<file path="config.mk">
export PLATFORM = ihp-sg13g2
export DESIGN_NAME = ps2_host_transmitter_flat
export DESIGN_NICKNAME = d
export VERILOG_FILES = /design/src/rtl/ps2_pkg.sv /design/src/rtl/ps2_host_transmitter_if.sv /design/src/rtl/ps2_line_sync.sv /design/src/rtl/ps2_host_transmitter.sv /design/src/flat_wrapper.sv
export SDC_FILE = /design/constraint.sdc
export NUM_CORES = 1
export LEC_CHECK = 0
export ABC_CLOCK_PERIOD_IN_PS = 1700
export BUFFER_PORTS_ARGS = -buffer_cell sg13g2_buf_1
export CAP_MARGIN = 20
export CORE_MARGIN = 35
export CORE_UTILIZATION = 35
export CTS_BUF_LIST = sg13g2_buf_4 sg13g2_buf_8
export DETAILED_ROUTE_END_ITERATION = 8
export GPL_TIMING_DRIVEN = 1
export PLACE_DENSITY_LB_ADDON = 0.2
export SYNTH_ARGS = -nofsm -noshare
export SYNTH_HDL_FRONTEND = slang
export SYNTH_SLANG_ARGS = --single-unit
</file>
<file path="constraint.sdc">
create_clock -name CLK -period 1.7 [get_ports CLK]
set_clock_uncertainty 0.1 [all_clocks]
set_input_delay 0.255 -clock CLK [delete_from_list [all_inputs] [get_ports CLK]]
set_output_delay 0.255 -clock CLK [all_outputs]
set_load 0.02 [all_outputs]
</file>
<file path="src/rtl/ps2_pkg.sv">
// PS/2 shared definitions: transmitter states, mouse command bytes,
// device acknowledge code and the frame parity helper.
package ps2_pkg;

    typedef enum logic [2:0] {
        IDLE,
        INHIBIT,
        RTS,
        SEND,
        WAIT_ACK,
        WAIT_RELEASE
    } ps2_tx_state_t;

    localparam logic [7:0] CMD_RESET    = 8'hFF;
    localparam logic [7:0] CMD_ENABLE   = 8'hF4;
    localparam logic [7:0] CMD_SET_RATE = 8'hF3;
    localparam logic [7:0] CMD_GET_ID   = 8'hF2;
    localparam logic [7:0] ACK_CODE     = 8'hFA;

    // Falling clock edges in one host frame: 8 data, parity, stop.
    localparam logic [3:0] DATA_EDGES  = 4'd8;
    localparam logic [3:0] PARITY_EDGE = 4'd8;

    // PS/2 uses odd parity over the eight data bits.
    function automatic logic odd_parity(input logic [7:0] b);
        return ~^b;
    endfunction

endpackage

</file>
<file path="src/rtl/ps2_host_transmitter_if.sv">
// Command handshake between the mouse init FSM and the transmitter:
// a one-cycle send request with its byte, and busy/done/error status.
interface ps2_host_transmitter_if;

    logic       SEND_BYTE;
    logic [7:0] BYTE_TO_SEND;
    logic       BUSY;
    logic       BYTE_SENT;
    logic       ERROR;

    modport master (
        output SEND_BYTE,
        output BYTE_TO_SEND,
        input  BUSY,
        input  BYTE_SENT,
        input  ERROR
    );

    modport slave (
        input  SEND_BYTE,
        input  BYTE_TO_SEND,
        output BUSY,
        output BYTE_SENT,
        output ERROR
    );

endinterface

</file>
<file path="src/rtl/ps2_line_sync.sv">
// Two-flop synchronizers for the PS/2 clock and data lines plus a
// registered one-cycle strobe on each falling edge of the clock line.
module ps2_line_sync (
    input  logic CLK,
    input  logic RESET,
    input  logic CLK_LINE,
    input  logic DATA_LINE,
    output logic CLK_SYNC,
    output logic DATA_SYNC,
    output logic CLK_FALL
);

    logic [1:0] clk_ff;
    logic [1:0] data_ff;
    logic       clk_prev;

    // Lines idle high, so the chain resets high to avoid a false edge.
    always_ff @(posedge CLK) begin
        if (RESET) begin
            clk_ff   <= 2'b11;
            data_ff  <= 2'b11;
            clk_prev <= 1'b1;
            CLK_FALL <= 1'b0;
        end else begin
            clk_ff   <= {clk_ff[0], CLK_LINE};
            data_ff  <= {data_ff[0], DATA_LINE};
            clk_prev <= clk_ff[1];
            CLK_FALL <= clk_prev & ~clk_ff[1];
        end
    end

    assign CLK_SYNC  = clk_ff[1];
    assign DATA_SYNC = data_ff[1];

endmodule

</file>
<file path="src/rtl/ps2_host_transmitter.sv">
// PS/2 host-to-device command sender: inhibit, request-to-send, then
// shifts byte/parity/stop on device clock edges and checks the ACK.
module ps2_host_transmitter
    import ps2_pkg::*;
#(
    parameter int INHIBIT_CYCLES = 12000,
    parameter int RTS_CYCLES     = 20,
    parameter int TIMEOUT_CYCLES = 2000000
) (
    input  logic CLK,
    input  logic RESET,
    input  logic CLK_MOUSE_IN,
    input  logic DATA_MOUSE_IN,
    output logic CLK_MOUSE_OE,
    output logic DATA_MOUSE_OE,
    ps2_host_transmitter_if.slave bus
);

    localparam logic [31:0] INH_LAST = 32'(INHIBIT_CYCLES - 1);
    localparam logic [31:0] RTS_LAST = 32'(RTS_CYCLES - 1);
    localparam logic [31:0] TMO_LAST = 32'(TIMEOUT_CYCLES - 1);

    logic clk_sync;
    logic data_sync;
    logic clk_fall;

    ps2_line_sync u_sync (
        .CLK       (CLK),
        .RESET     (RESET),
        .CLK_LINE  (CLK_MOUSE_IN),
        .DATA_LINE (DATA_MOUSE_IN),
        .CLK_SYNC  (clk_sync),
        .DATA_SYNC (data_sync),
        .CLK_FALL  (clk_fall)
    );

    ps2_tx_state_t state, state_n;
    logic [31:0]   cnt, cnt_n;
    logic [3:0]    edge_cnt, edge_n;
    logic [7:0]    byte_q, byte_n;
    logic          par_q, par_n;
    logic          clk_oe_q, clk_oe_n;
    logic          data_oe_q, data_oe_n;
    logic          busy_q, busy_n;
    logic          sent_q, sent_n;
    logic          err_q, err_n;
    logic          watched;

    // State, counters and registered line/status outputs.
    always_ff @(posedge CLK) begin
        if (RESET) begin
            state     <= IDLE;
            cnt       <= '0;
            edge_cnt  <= '0;
            byte_q    <= '0;
            par_q     <= 1'b0;
            clk_oe_q  <= 1'b0;
            data_oe_q <= 1'b0;
            busy_q    <= 1'b0;
            sent_q    <= 1'b0;
            err_q     <= 1'b0;
        end else begin
            state     <= state_n;
            cnt       <= cnt_n;
            edge_cnt  <= edge_n;
            byte_q    <= byte_n;
            par_q     <= par_n;
            clk_oe_q  <= clk_oe_n;
            data_oe_q <= data_oe_n;
            busy_q    <= busy_n;
            sent_q    <= sent_n;
            err_q     <= err_n;
        end
    end

    // Frame sequencing, bit driving, ACK check and watchdog abort.
    always_comb begin
        state_n   = state;
        cnt_n     = cnt;
        edge_n    = edge_cnt;
        byte_n    = byte_q;
        par_n     = par_q;
        clk_oe_n  = clk_oe_q;
        data_oe_n = data_oe_q;
        sent_n    = 1'b0;
        err_n     = 1'b0;
        watched   = 1'b0;

        unique case (state)
            IDLE: begin
                clk_oe_n  = 1'b0;
                data_oe_n = 1'b0;
                if (bus.SEND_BYTE) begin
                    byte_n   = bus.BYTE_TO_SEND;
                    par_n    = odd_parity(bus.BYTE_TO_SEND);
                    cnt_n    = '0;
                    edge_n   = '0;
                    clk_oe_n = 1'b1;
                    state_n  = INHIBIT;
                end
            end
            INHIBIT: begin
                if (cnt == INH_LAST) begin
                    cnt_n     = '0;
                    data_oe_n = 1'b1;
                    state_n   = RTS;
                end else begin
                    cnt_n = cnt + 32'd1;
                end
            end
            RTS: begin
                if (cnt == RTS_LAST) begin
                    cnt_n    = '0;
                    clk_oe_n = 1'b0;
                    state_n  = SEND;
                end else begin
                    cnt_n = cnt + 32'd1;
                end
            end
            SEND: begin
                watched = 1'b1;
                if (clk_fall) begin
                    edge_n = edge_cnt + 4'd1;
                    if (edge_cnt < DATA_EDGES) begin
                        data_oe_n = ~byte_q[edge_cnt[2:0]];
                    end else if (edge_cnt == PARITY_EDGE) begin
                        data_oe_n = ~par_q;
                    end else begin
                        data_oe_n = 1'b0;
                        state_n   = WAIT_ACK;
                    end
                end
            end
            WAIT_ACK: begin
                watched = 1'b1;
                if (clk_fall) begin
                    if (!data_sync) begin
                        state_n = WAIT_RELEASE;
                    end else begin
                        err_n   = 1'b1;
                        state_n = IDLE;
                    end
                end
            end
            WAIT_RELEASE: begin
                watched = 1'b1;
                if (clk_sync && data_sync) begin
                    sent_n  = 1'b1;
                    state_n = IDLE;
                end
            end
            default: begin
                clk_oe_n  = 1'b0;
                data_oe_n = 1'b0;
                state_n   = IDLE;
            end
        endcase

        if (watched) begin
            if (clk_fall) begin
                cnt_n = '0;
            end else if (state_n == state && cnt == TMO_LAST) begin
                cnt_n     = '0;
                clk_oe_n  = 1'b0;
                data_oe_n = 1'b0;
                err_n     = 1'b1;
                state_n   = IDLE;
            end else begin
                cnt_n = cnt + 32'd1;
            end
        end
    end

    assign busy_n = (state_n != IDLE);

    assign CLK_MOUSE_OE  = clk_oe_q;
    assign DATA_MOUSE_OE = data_oe_q;
    assign bus.BUSY      = busy_q;
    assign bus.BYTE_SENT = sent_q;
    assign bus.ERROR     = err_q;

endmodule

</file>
<file path="src/flat_wrapper.sv">
// flat-port wrapper written by rule: the top's interface ports become plain ports
module ps2_host_transmitter_flat import ps2_pkg::*;
#(
    parameter int INHIBIT_CYCLES = 12000,
    parameter int RTS_CYCLES     = 20,
    parameter int TIMEOUT_CYCLES = 2000000
)
  (CLK, RESET, CLK_MOUSE_IN, DATA_MOUSE_IN, CLK_MOUSE_OE, DATA_MOUSE_OE, bus_SEND_BYTE, bus_BYTE_TO_SEND, bus_BUSY, bus_BYTE_SENT, bus_ERROR);
  ps2_host_transmitter_if bus_i ();
  input  logic CLK;
  input  logic RESET;
  input  logic CLK_MOUSE_IN;
  input  logic DATA_MOUSE_IN;
  output logic CLK_MOUSE_OE;
  output logic DATA_MOUSE_OE;
  input wire logic [$bits(bus_i.SEND_BYTE)-1:0] bus_SEND_BYTE;
  input wire logic [$bits(bus_i.BYTE_TO_SEND)-1:0] bus_BYTE_TO_SEND;
  output wire logic [$bits(bus_i.BUSY)-1:0] bus_BUSY;
  output wire logic [$bits(bus_i.BYTE_SENT)-1:0] bus_BYTE_SENT;
  output wire logic [$bits(bus_i.ERROR)-1:0] bus_ERROR;
  assign bus_i.SEND_BYTE = bus_SEND_BYTE;
  assign bus_i.BYTE_TO_SEND = bus_BYTE_TO_SEND;
  assign bus_BUSY = bus_i.BUSY;
  assign bus_BYTE_SENT = bus_i.BYTE_SENT;
  assign bus_ERROR = bus_i.ERROR;
  ps2_host_transmitter #(.INHIBIT_CYCLES(INHIBIT_CYCLES), .RTS_CYCLES(RTS_CYCLES), .TIMEOUT_CYCLES(TIMEOUT_CYCLES)) u_core (.CLK(CLK), .RESET(RESET), .CLK_MOUSE_IN(CLK_MOUSE_IN), .DATA_MOUSE_IN(DATA_MOUSE_IN), .CLK_MOUSE_OE(CLK_MOUSE_OE), .DATA_MOUSE_OE(DATA_MOUSE_OE), .bus(bus_i));
endmodule
</file>
==> impl_results.md, run 1 <==
* WL Metal3 at slightly below 6000 um
* Routed Metal4 length at 202 um
* First-pass GRT wire length at 19,500 um
* Relative slew margins at 0.857
* Max-cap violations at 0
* Psw at 0.000531 W
* Share of cells above drive strength 1 at 0.0569
* Worst Path Max Fanout at 5
* Initial DRC count at 116
* Worst setup EP type: flop
* Max-fanout violation count at 1
* Combinational Power Share at 0.051
* PD cells at 424 nW/um^2
* Switch share at 0.166
* DRC viols at 0
* Final WL at ~12,000 um
* Yosys warns at 1
* Placer Congestion at roughly 0.5
* Initial Util at 0.366
* TNS Setup at 0 ns
* Synth cell types at 33
* Nets at 537
* Layout area overhead at 13.2%
* Clk network pwr share at 0.353
* Sequential share of the synthesized area at 0.433
* Antenna violations before repair at 0
* Wl on Metal2 at 5870 um
* CTS Root Buffer Type: buf_4
* Setup Buffers After CTS at 0
* Fmax at roughly 0.64 GHz
* Final max-slew violation count at 0
* Total track usage at 0.0385
* Worst Path Required at between 1.5 and 2 ns
* Clk sink count at 59
* Final setup viols at 0
* Number of global-route vias before repair at roughly 3,200
* Number of filler cells placed in the layout at between 1,000 and 1,500
* Post-Syn Area per Cell at about 15 sq um
* Num rows at 35
* Period utilization at 0.922
* Die X at between 200 and 250 um
* Bufs on Longest Clock Path at 2
* Routed length per instance at about 23 um
* Setup WS pre-CTS at around 0.16 ns
* Int Pwr at approximately 0.0027 W
* Post-route minimum period at 1.57 ns
* Unrepaired setup endpoints after global routing: no
* Yosys reg bits at between 50 and 60
* Failing checks: fanout limit
* Core area at roughly 18,000 sq um
* Largest net degree at the start of global routing at 17
* Drt first pass iters at 4
* Antenna Nets Post-Route at 0
* CP Data Arrival Time at 1.67 ns
* Worst-path clk slew at around 0.030 ns
* Slew @ Worst Pin at ~0.36 ns
* CP startpoint kind: flop
* Tapcell count at 0
* Post-DP HPWL at 9290 um
* Die Ht at 208 um
* H-tree depth at 4
* Final Hold Viols at 0
* Syn Std Cell Area at roughly 6700 sq um
* Setup slack after layout at around 0.13 ns
* Crit Path Category: flop to flop
* Total number of vias at 3,192
* Outcome: complete, but fails checks
* CTS Buf Count at 17
* Vias per cell at 6.06
* Syn Inst Count at between 400 and 500
* Sequential share of power at 0.596
* # port buffers at 17
* Die area at about 43,000 sq um
* TritonCTS clock tree: built
* R2r setup slk at between 0.1 and 0.15 ns
* Ant diodes at 0
* Ports at 18
* Final Core Density at 0.415
* GRT Residual Overflow at 0
* LEAKAGE at 690 nW
* Clock latency on the worst-skew pair at ~0.33 ns
* Worst min-delay path category: input pin to flop
* Max VDD drop at about 6.0 mV
[cell families after synthesis]
| kind of cell | count (synthesis) | synth area share |
|---|---|---|
| buffers and inverters | 57 | 0.0736 |
| AND/OR/NAND/NOR | 196 | 0.284 |
| flip-flops | 59 | 0.433 |
| multiplexers | 5 | 0.0196 |
| XOR/XNOR | 25 | 0.0543 |
| other | 1 | 0.00109 |
| AO/OA/AOI/OAI | 88 | 0.135 |
[cells in the mapped netlist, drive strengths merged]
master | count | area share
dfrbpq | 59 | 0.43
a21oi | 47 | 0.070
buf | 43 | 0.062
nand2 | 40 | 0.043
nor2 | 22 | 0.024
o21ai | 22 | 0.030
nand3 | 21 | 0.029
nand4 | 18 | 0.029
nor4 | 17 | 0.036
and2 | 15 | 0.020
nor3 | 15 | 0.020
xnor2 | 15 | 0.033
inv | 14 | 0.011
xor2 | 10 | 0.022
a21o | 9 | 0.017
nand2b | 8 | 0.011
or2 | 8 | 0.011
and4 | 7 | 0.015
or3 | 7 | 0.013
a22oi | 6 | 0.0097
nor2b | 6 | 0.0082
and3 | 5 | 0.0095
nand3b | 5 | 0.0095
a221oi | 4 | 0.0087
mux2 | 3 | 0.0082
mux4 | 2 | 0.011
or4 | 2 | 0.0043
tiehi | 1 | 0.0011
[final cells by class]
cell class / instances / area (sq um) / area share
multi-input combinational: 314 / 3290 / 0.435
sequential: 59 / 2890 / 0.382
timing repair buffer: 59 / 457 / 0.0605
tie: 59 / 428 / 0.0566
clock buffer: 17 / 392 / 0.0518
inverter: 14 / 76.2 / 0.0101
clock inverter: 5 / 27.2 / 0.00360
[per-layer routing]
metal / global-route usage / vias to the layer above / share of wire
Metal1: - / 1689 / -
Metal2: 0.0880 / 1454 / 0.49
Metal3: 0.0679 / 49 / 0.49
Metal4: 0 / 0 / 0.017
Metal5: 0 / - / 0
[power groups by stage]
stage	logic, W	clock network, W	registers, W
after floorplan	0.000116	0	0.00193
after global placement	0.000161	0	0.00193
after detailed placement	0.000159	0	0.00193
after CTS	0.000163	0.00116	0.00191
after global routing	0.000185	0.00122	0.00191
final	0.000164	0.00113	0.00191
[sequential cells by signal (all words and copies together), names as in the netlist]
name	cells
u_core.byte_q	8
u_core.bus.ERROR	1
u_core.edge_cnt	4
u_core.CLK_MOUSE_OE	1
u_core.par_q	1
u_core.u_sync.data_ff	2
u_core.DATA_MOUSE_OE	1
u_core.u_sync.clk_prev	1
u_core.bus.BUSY	1
u_core.state	3
u_core.bus.BYTE_SENT	1
u_core.cnt	32
u_core.u_sync.CLK_FALL	1
u_core.u_sync.clk_ff	2
[cell usage in the layout, fill, tap and decap left out, types with 8 or more instances in the layout]
cell type / netlist / routed
tiehi: 1 / 59
o21ai_1: 22 / 22
xor2_1: 10 / 10
nand2b_1: 8 / 8
nor4_1: 12 / 12
nand2_1: 40 / 40
a21o_1: 9 / 9
buf_1: 22 / 55
nor2_1: 22 / 22
nand3_1: 21 / 21
inv_1: 14 / 19
a21oi_1: 40 / 40
nand4_1: 18 / 18
buf_8: 3 / 16
nor3_1: 15 / 15
dfrbpq_1: 59 / 59
xnor2_1: 15 / 15
and2_1: 15 / 15
or2_1: 8 / 8
[critical path, cell delays in order, from the launching register on]
cell	delay (ns)
dfrbpq_1	0.22
nand3_1	0.17
nor3_1	0.33
nand4_1	0.35
or3_1	0.21
a21oi_1	0.07
[worst paths after layout]
path                                                   startpoint                           endpoint  cells after the start
worst max-delay path                   u_core.cnt[2]$_SDFFE_PP0P_        u_core.cnt[26]$_SDFFE_PP0P_                      5
worst min-delay path                          bus_BYTE_TO_SEND[7]      u_core.byte_q[7]$_SDFFE_PP0P_                      3
worst max register to register         u_core.cnt[2]$_SDFFE_PP0P_        u_core.cnt[26]$_SDFFE_PP0P_                      5
worst min register to register  u_core.u_sync.clk_prev$_SDFF_PP1_  u_core.u_sync.CLK_FALL$_SDFF_PP0_                      2
[per-stage QoR]
step	instance area, sq um	cells	power [W]	hold WS (ns)
after floorplan	7100	489	0.00204	0.140
after global placement	7090	502	0.00209	0.150
after detailed placement	7090	502	0.00209	0.153
after CTS	7540	526	0.00324	0.000446
after global routing	7560	527	0.00332	0.00287
final	7560	527	0.00321	0.0173
[what timing repair did]
action	in CTS	in global routing
endpoints found under the hold margin	2	1
hold buffers	2	1
gates resized for setup	0	0
Note: power is estimated with default switching activity, not from simulation.
==> run 2: changes to the inputs <==
- ABC_CLOCK_PERIOD_IN_PS: 1700 -> 1300
- clock period: 1.7 -> 1.3 ns (I/O delays scaled with it)
==> run 2 against run 1 <==
  * The run ends with fanout limit, setup timing unresolved
  * Critical endpoint is now u_core.bus.BUSY$_SDFF_PP0_
  * Sequential power grew 31%
  * Count of clock-buffer cells in the layout is the same
  * Highest routed layer unchanged
  * Largest power group unchanged
  * Via count grew 12%
  * Maximum frequency grew 15%
  * Setup slack lost 0.20 ns
  * Combinational power grew 78%
  * First-iteration DRC count grew 59%
  * Routed wire length grew 20%
  * Die area is the same
  * Flip-flop and latch count is the same
  * Power grew 36%
==> impl_results.md, run 2 (same netlist as run 1, synthesis figures left out) <==
* WL Metal3 at 6310 um (was 5820 um)
* Routed length per instance at 22.2 um (was 22.6 um)
* CTS Root Buffer Type: buf_4 (unchanged)
* Initial Util at 0.366 (unchanged)
* DRC viols at 0 (unchanged)
* Hold_sp: RESET (was bus_BYTE_TO_SEND[7])
* Die X at 208 um (unchanged)
* Vias per cell at 5.58 (was 6.06)
* Bufs on Longest Clock Path at 2 (unchanged)
* Worst min-delay path category: input pin to flop (unchanged)
* Max VDD drop at 16.7 mV (was 6.00 mV)
* Most common cell after layout, fill and taps aside: buf_1
* Routed Metal4 length at 322 um (was 202 um)
* Largest net degree at the start of global routing at 17 (unchanged)
* Die Ht at 208 um (unchanged)
* Worst Path Required at 1.42 ns (was 1.81 ns)
* R2r setup slk at -0.06 ns (was 0.13 ns)
* Setup slack after layout at -0.0634 ns (was 0.133 ns)
* Setup crit start: u_core.cnt[9]$_SDFFE_PP0P_ (was u_core.cnt[2]$_SDFFE_PP0P_)
* Most frequent cells in the layout: 114 x buf_1, 59 x tiehi, 45 x dfrbpq_1, 40 x nand2_1, 34 x a21oi_1 (was 59 x dfrbpq_1, 59 x tiehi, 55 x buf_1, 40 x nand2_1, 40 x a21oi_1)
* Antenna Nets Post-Route at 0 (unchanged)
* H-tree depth at 4 (unchanged)
* Worst Path Max Fanout at 4 (was 5)
* Final setup viols at 18 (was 0)
* Fmax at 0.733 GHz (was 0.638 GHz)
* Number of filler cells placed in the layout at 1,092 (was 1,158)
* Worst setup EP type: flop (unchanged)
* Fin area at 8970 sq um (was 7560 sq um)
* Placer Congestion at 0.483 (was 0.502)
* Global Route Metal3 Usage at 0.0751 (was 0.0679)
* # port buffers at 17 (unchanged)
* Wl on Metal2 at 7610 um (was 5870 um)
* Total Power Consumption at 0.00436 W (was 0.00321 W)
* Number of global-route vias before repair at 3,653 (was 3,236)
* Antenna violations before repair at 0 (unchanged)
* Largest registers: u_core.cnt x32, u_core.byte_q x8, u_core.edge_cnt x4 (unchanged)
* Grt peak-use layer: Metal2 (unchanged)
* Tapcell count at 0 (unchanged)
* Post-route minimum period at 1.36 ns (was 1.57 ns)
* GRT Residual Overflow at 0 (unchanged)
* Ant diodes at 0 (unchanged)
* Total track usage at 0.0449 (was 0.0385)
* Die area at 43,300 sq um (unchanged)
* Crit Path Category: flop to flop (unchanged)
* Initial DRC count at 185 (was 116)
* Outcome: complete, but fails checks (unchanged)
* Post-DP HPWL at 10,300 um (was 9290 um)
* Slew @ Worst Pin at 0.228 ns (was 0.357 ns)
* Slowest stage cell, crit path: dfrbpq_1 (was nand4_1)
* Unrepaired setup endpoints after global routing: yes (was no)
* Num rows at 35 (unchanged)
* Drt first pass iters at 4 (unchanged)
* Nets at 643 (was 537)
* Final Hold Viols at 0 (unchanged)
* Layout area overhead at 34.3% (was 13.2%)
* First-pass GRT wire length at 22,500 um (was 19,500 um)
* CTS Buf Count at 17 (unchanged)
* Clk sink count at 59 (unchanged)
* Ports at 18 (unchanged)
* Failing checks: fanout limit, setup timing (was fanout limit)
* CP Data Arrival Time at 1.48 ns (was 1.67 ns)
* Total number of vias at 3,587 (was 3,192)
* Clock latency on the worst-skew pair at 0.33 ns (about the same)
* Relative slew margins at 0.909 (was 0.857)
* Max-fanout violation count at 1 (unchanged)
* Core area at 18,200 sq um (unchanged)
* Final max-slew violation count at 0 (unchanged)
* Crit path largest cell delay at 0.20 ns (was 0.35 ns)
* Placed Area at 7870 sq um (was 7090 sq um)
* PD cells at 485 nW/um^2 (was 424 nW/um^2)
* Final WL at 14,200 um (was 11,900 um)
* Share of cells above drive strength 1 at 0.170 (was 0.0569)
* Reg2Reg Launch Point: u_core.cnt[9]$_SDFFE_PP0P_ (was u_core.cnt[2]$_SDFFE_PP0P_)
* Worst-path clk slew at 0.03 ns (about the same)
* GR Util Metal2 at 0.107 (was 0.0880)
* CP cell instances: nor4_2, nand4_1, nor4_2, buf_2, nand3_1, a21o_1 (was nand3_1, nor3_1, nand4_1, or3_1, a21oi_1)
* Max-cap violations at 0 (unchanged)
* Metal4 Resource Use GR at 0.000611 (was 0)
* Largest register by flop count: u_core.cnt (unchanged)
* CP startpoint kind: flop (unchanged)
* Max reg flops at 32 (unchanged)
* TritonCTS clock tree: built (unchanged)
* Crit-path most repeated cell: nor4_2
* LEAKAGE at 622 nW (was 690 nW)
* Period utilization at 1.05 (was 0.922)
-- run 2: cell count changes in the layout (fill, tap and decap cells not counted), moves of 10 or more --
cell and change:
buf_1 +59, buf_2 +19, buf_8 +16, dfrbpq_1 -14
dfrbpq_2 +14, inv_1 +10
-- run 2: area by class of cell --
type                       instances  area (sq um)  area share
inverter                          14          76.2     0.00849
timing repair buffer             165          1620       0.181
sequential                        59          2920       0.325
multi-input combinational        314          3460       0.385
tie                               59           428      0.0477
clock inverter                    15          81.6     0.00910
clock buffer                      17           392      0.0437
-- run 2: through the flow --
stage	std cells	hold WS (ns)	setup TNS, ns	util	worst slack, ns
2_1_floorplan	489	0.140	-0.355	-	-0.0510
3_3_place_gp	579	0.148	-0.555	0.432	-0.0595
3_5_place_dp	579	0.153	-0.692	0.432	-0.103
4_1_cts	634	0.0656	-0.162	0.480	-0.0413
5_1_grt	643	0.0651	-2.89	0.492	-0.130
6_report	643	0.0812	-0.446	0.492	-0.0634
-- run 2: repair_timing --
action                                 4_1_cts  5_1_grt
gates resized for setup                     26       32
setup endpoints to repair                   30       40
cloned                                       0        0
endpoints found under the hold margin       10        0
setup buffers                               13       10
pin swaps                                   20       28
hold buffers                                10        0
-- run 2: final timing paths --
path	end	depth (start not counted)
setup / recovery	u_core.bus.BUSY$_SDFF_PP0_	6
hold / removal	u_core.bus.BYTE_SENT$_SDFF_PP0_	3
setup reg to reg	u_core.bus.BUSY$_SDFF_PP0_	6
hold reg to reg	u_core.u_sync.CLK_FALL$_SDFF_PP0_	2
-- run 2: power breakdown --
part           internal (W)  switching [W]
clock              0.000961       0.000602
combinational      0.000134       0.000159
sequential          0.00249      0.0000136
total               0.00358       0.000775
-- run 2: layer usage --
layer / share of wire / vias to the layer above
Metal3: 0.44 / 51
Metal2: 0.53 / 1619
Metal1: - / 1917
Metal5: 0 / -
Metal4: 0.023 / 0
-- run 2: worst max-delay path, delay by kind of cell (launching register included) --
| family | cells | cell delay (ns) |
|---|---|---|
| and+or+nand+nor | 4 | 0.68 |
| DFF | 1 | 0.20 |
| AOI/OAI and AO/OA | 1 | 0.14 |
| buffers and inverters | 1 | 0.13 |
==> run 3: changes to the inputs <==
- GPL_ROUTABILITY_DRIVEN: unset -> 0
- RECOVER_POWER: unset -> 100
==> run 3 against run 2 <==
  * The run still ends with fanout limit, setup timing unresolved
  * Sequential share of layout area up 0.066 points
  * Sequential power barely moved
  * Maximum frequency is 0.31% lower
  * Power about the same
  * Global-route usage unchanged
  * Critical endpoint unchanged
  * Highest routed layer unchanged
==> impl_results.md, run 3 (same netlist as run 1, synthesis figures left out) <==
* Outcome: complete, but fails checks (unchanged)
* Failing checks: fanout limit, setup timing (unchanged)
* Bufs on Longest Clock Path at 2 (unchanged)
* Layout area overhead at 34.1% (was 34.3%)
* Buf/Inv on CP at 1 (unchanged)
* Num rows at 35 (unchanged)
* Largest net degree at the start of global routing at 17 (unchanged)
* Total track usage at 0.0449 (unchanged)
* Antenna violations before repair at 0 (unchanged)
* WP depth at 6 (unchanged)
* Initial Util at 0.366 (unchanged)
* CP startpoint kind: flop (unchanged)
* CP Data Arrival Time at 1.48 ns (about the same)
* TritonCTS clock tree: built (unchanged)
* Most common cell after layout, fill and taps aside: buf_1 (unchanged)
* Non-filler cells, final at 643 (unchanged)
* Total number of vias at 3,594 (was 3,587)
* Worst Path Max Fanout at 4 (unchanged)
* Ports at 18 (unchanged)
* Final setup viols at 19 (was 18)
* Worst r2r dst: u_core.bus.BUSY$_SDFF_PP0_ (unchanged)
* Fmax at 0.731 GHz (was 0.733 GHz)
* Max reg flops at 32 (unchanged)
* Top delay family on crit path: simple AND/OR/NAND/NOR gates (unchanged)
* Die area at 43,300 sq um (unchanged)
* Crit-path most repeated cell: nor4_2 (unchanged)
* Reg2Reg Launch Point: u_core.cnt[9]$_SDFFE_PP0P_ (unchanged)
* First-pass GRT wire length at 22,500 um (unchanged)
* Most frequent cells in the layout: 116 x buf_1, 59 x tiehi, 45 x dfrbpq_1, 40 x nand2_1, 34 x a21oi_1 (was 114 x buf_1, 59 x tiehi, 45 x dfrbpq_1, 40 x nand2_1, 34 x a21oi_1)
* Core area at 18,200 sq um (unchanged)
* Die Ht at 208 um (unchanged)
* Max-fanout violation count at 1 (unchanged)
* Period utilization at 1.05 (about the same)
* Largest registers: u_core.cnt x32, u_core.byte_q x8, u_core.edge_cnt x4 (unchanged)
* Worst min-delay path category: input pin to flop (unchanged)
* LEAKAGE at 622 nW (about the same)
* Clk sink count at 59 (unchanged)
* Hold slack at 0.0841 ns (was 0.0812 ns)
* Final Hold Viols at 0 (unchanged)
* CTS Buf Count at 17 (unchanged)
* Largest register by flop count: u_core.cnt (unchanged)
* # port buffers at 17 (unchanged)
* Slew @ Worst Pin at 0.229 ns (was 0.228 ns)
* Clock latency on the worst-skew pair at 0.33 ns (about the same)
* Worst r2r path cells at 6 (unchanged)
* Crit Path Category: flop to flop (unchanged)
* Unrepaired setup endpoints after global routing: yes (unchanged)
* R2r setup slk at -0.07 ns (was -0.06 ns)
* Setup slack after layout at -0.0677 ns (was -0.0634 ns)
* CTS Root Buffer Type: buf_4 (unchanged)
* Final Core Density at 0.491 (was 0.492)
* Drt first pass iters at 4 (unchanged)
* Routed length per instance at 22.2 um (about the same)
* Final max-slew violation count at 0 (unchanged)
* Worst setup EP type: flop (unchanged)
* Final WL at 14,300 um (was 14,200 um)
* Ant diodes at 0 (unchanged)
* Placed Area at 7870 sq um (unchanged)
* Max-cap violations at 0 (unchanged)
* DRC viols at 0 (unchanged)
* Post-route minimum period at 1.37 ns (was 1.36 ns)
* Antenna Nets Post-Route at 0 (unchanged)
* Number of global-route vias before repair at 3,653 (unchanged)
* Setup crit start: u_core.cnt[9]$_SDFFE_PP0P_ (unchanged)
* PD cells at 486 nW/um^2 (was 485 nW/um^2)
* TNS Setup at -0.501 ns (was -0.446 ns)
* Crit path largest cell delay at 0.20 ns (about the same)
* Vias per cell at 5.59 (was 5.58)
* Crit path capture: u_core.bus.BUSY$_SDFF_PP0_ (unchanged)
* Wl on Metal2 at 7570 um (was 7610 um)
* H-tree depth at 4 (unchanged)
* Fin area at 8950 sq um (was 8970 sq um)
* Max VDD drop at 16.8 mV (was 16.7 mV)
* Post-DP HPWL at 10,300 um (unchanged)
* WL Metal3 at 6300 um (was 6310 um)
* Slowest stage cell, crit path: dfrbpq_1 (unchanged)
* Relative slew margins at 0.909 (about the same)
* Worst-path clk slew at 0.03 ns (about the same)
* Routed Metal4 length at 399 um (was 322 um)
* Initial DRC count at 185 (unchanged)
* Placed cells at 579 (unchanged)
* Tapcell count at 0 (unchanged)
* GRT Residual Overflow at 0 (unchanged)
* Die X at 208 um (unchanged)
* Nets at 643 (unchanged)
* Share of cells above drive strength 1 at 0.166 (was 0.170)
* Worst Path Required at 1.42 ns (about the same)
* CP cell instances: nor4_2, nand4_1, nor4_2, buf_2, nand3_1, a21o_1 (unchanged)
[run 3: cell count changes in the layout (fill, tap and decap cells not counted)]
cell,before,now
buf_8,32,31
buf_1,114,116
buf_2,20,19
[run 3: worst min-delay path, stage by stage]
cell    delay (ns)
buf_1         0.06
inv_1         0.11
and4_1        0.12
[run 3: worst min path at each step]
stage                                                   end                              start  slack [ns]  cells after the start
after global routing        u_core.bus.BYTE_SENT$_SDFF_PP0_                              RESET        0.07                      3
after global placement    u_core.u_sync.CLK_FALL$_SDFF_PP0_  u_core.u_sync.clk_prev$_SDFF_PP1_        0.15                      2
final                       u_core.bus.BYTE_SENT$_SDFF_PP0_                              RESET        0.08                      3
after detailed placement  u_core.u_sync.CLK_FALL$_SDFF_PP0_  u_core.u_sync.clk_prev$_SDFF_PP1_        0.15                      2
after CTS                   u_core.bus.BYTE_SENT$_SDFF_PP0_                              RESET        0.07                      3
after floorplan           u_core.u_sync.CLK_FALL$_SDFF_PP0_  u_core.u_sync.clk_prev$_SDFF_PP1_        0.14                      2
[run 3: repair_timing]
item	4_1_cts	5_1_grt
setup endpoints to repair	30	40
gates cloned	0	0
setup buffers	13	10
hold endpoints to repair	10	0
hold buffers	10	0
gates resized for setup	26	32
pin swaps	20	28
[run 3: final cells by class]
class / instances / area (sq um)
Fill cell: 1096 / 9270
Tie cell: 59 / 428
Clock inverter: 15 / 81.6
Timing Repair Buffer: 165 / 1600
Clock buffer: 17 / 392
Sequential cell: 59 / 2920
Inverter: 14 / 76.2
Multi-Input combinational cell: 314 / 3460
[run 3: per-layer routing]
metal / up-vias / track usage / part of all wire
Metal5: - / 0 / 0
Metal4: 0 / 0.000611 / 0.028
Metal3: 62 / 0.0751 / 0.44
Metal2: 1616 / 0.107 / 0.53
Metal1: 1916 / - / -
[run 3: per-stage QoR]
stage	worst slack [ns]	total power, W
CTS	-0.0413	0.00438
detailed placement	-0.103	0.00278
global placement	-0.0595	0.00278
floorplan	-0.0510	0.00267
global route	-0.130	0.00452
finish	-0.0677	0.00436
[run 3: power breakdown]
| part | internal [W] | switching, W | total [W] |
|---|---|---|---|
| registers | 0.00249 | 0.0000135 | 0.00250 |
| clock network | 0.000961 | 0.000605 | 0.00157 |
| logic | 0.000130 | 0.000159 | 0.000289 |
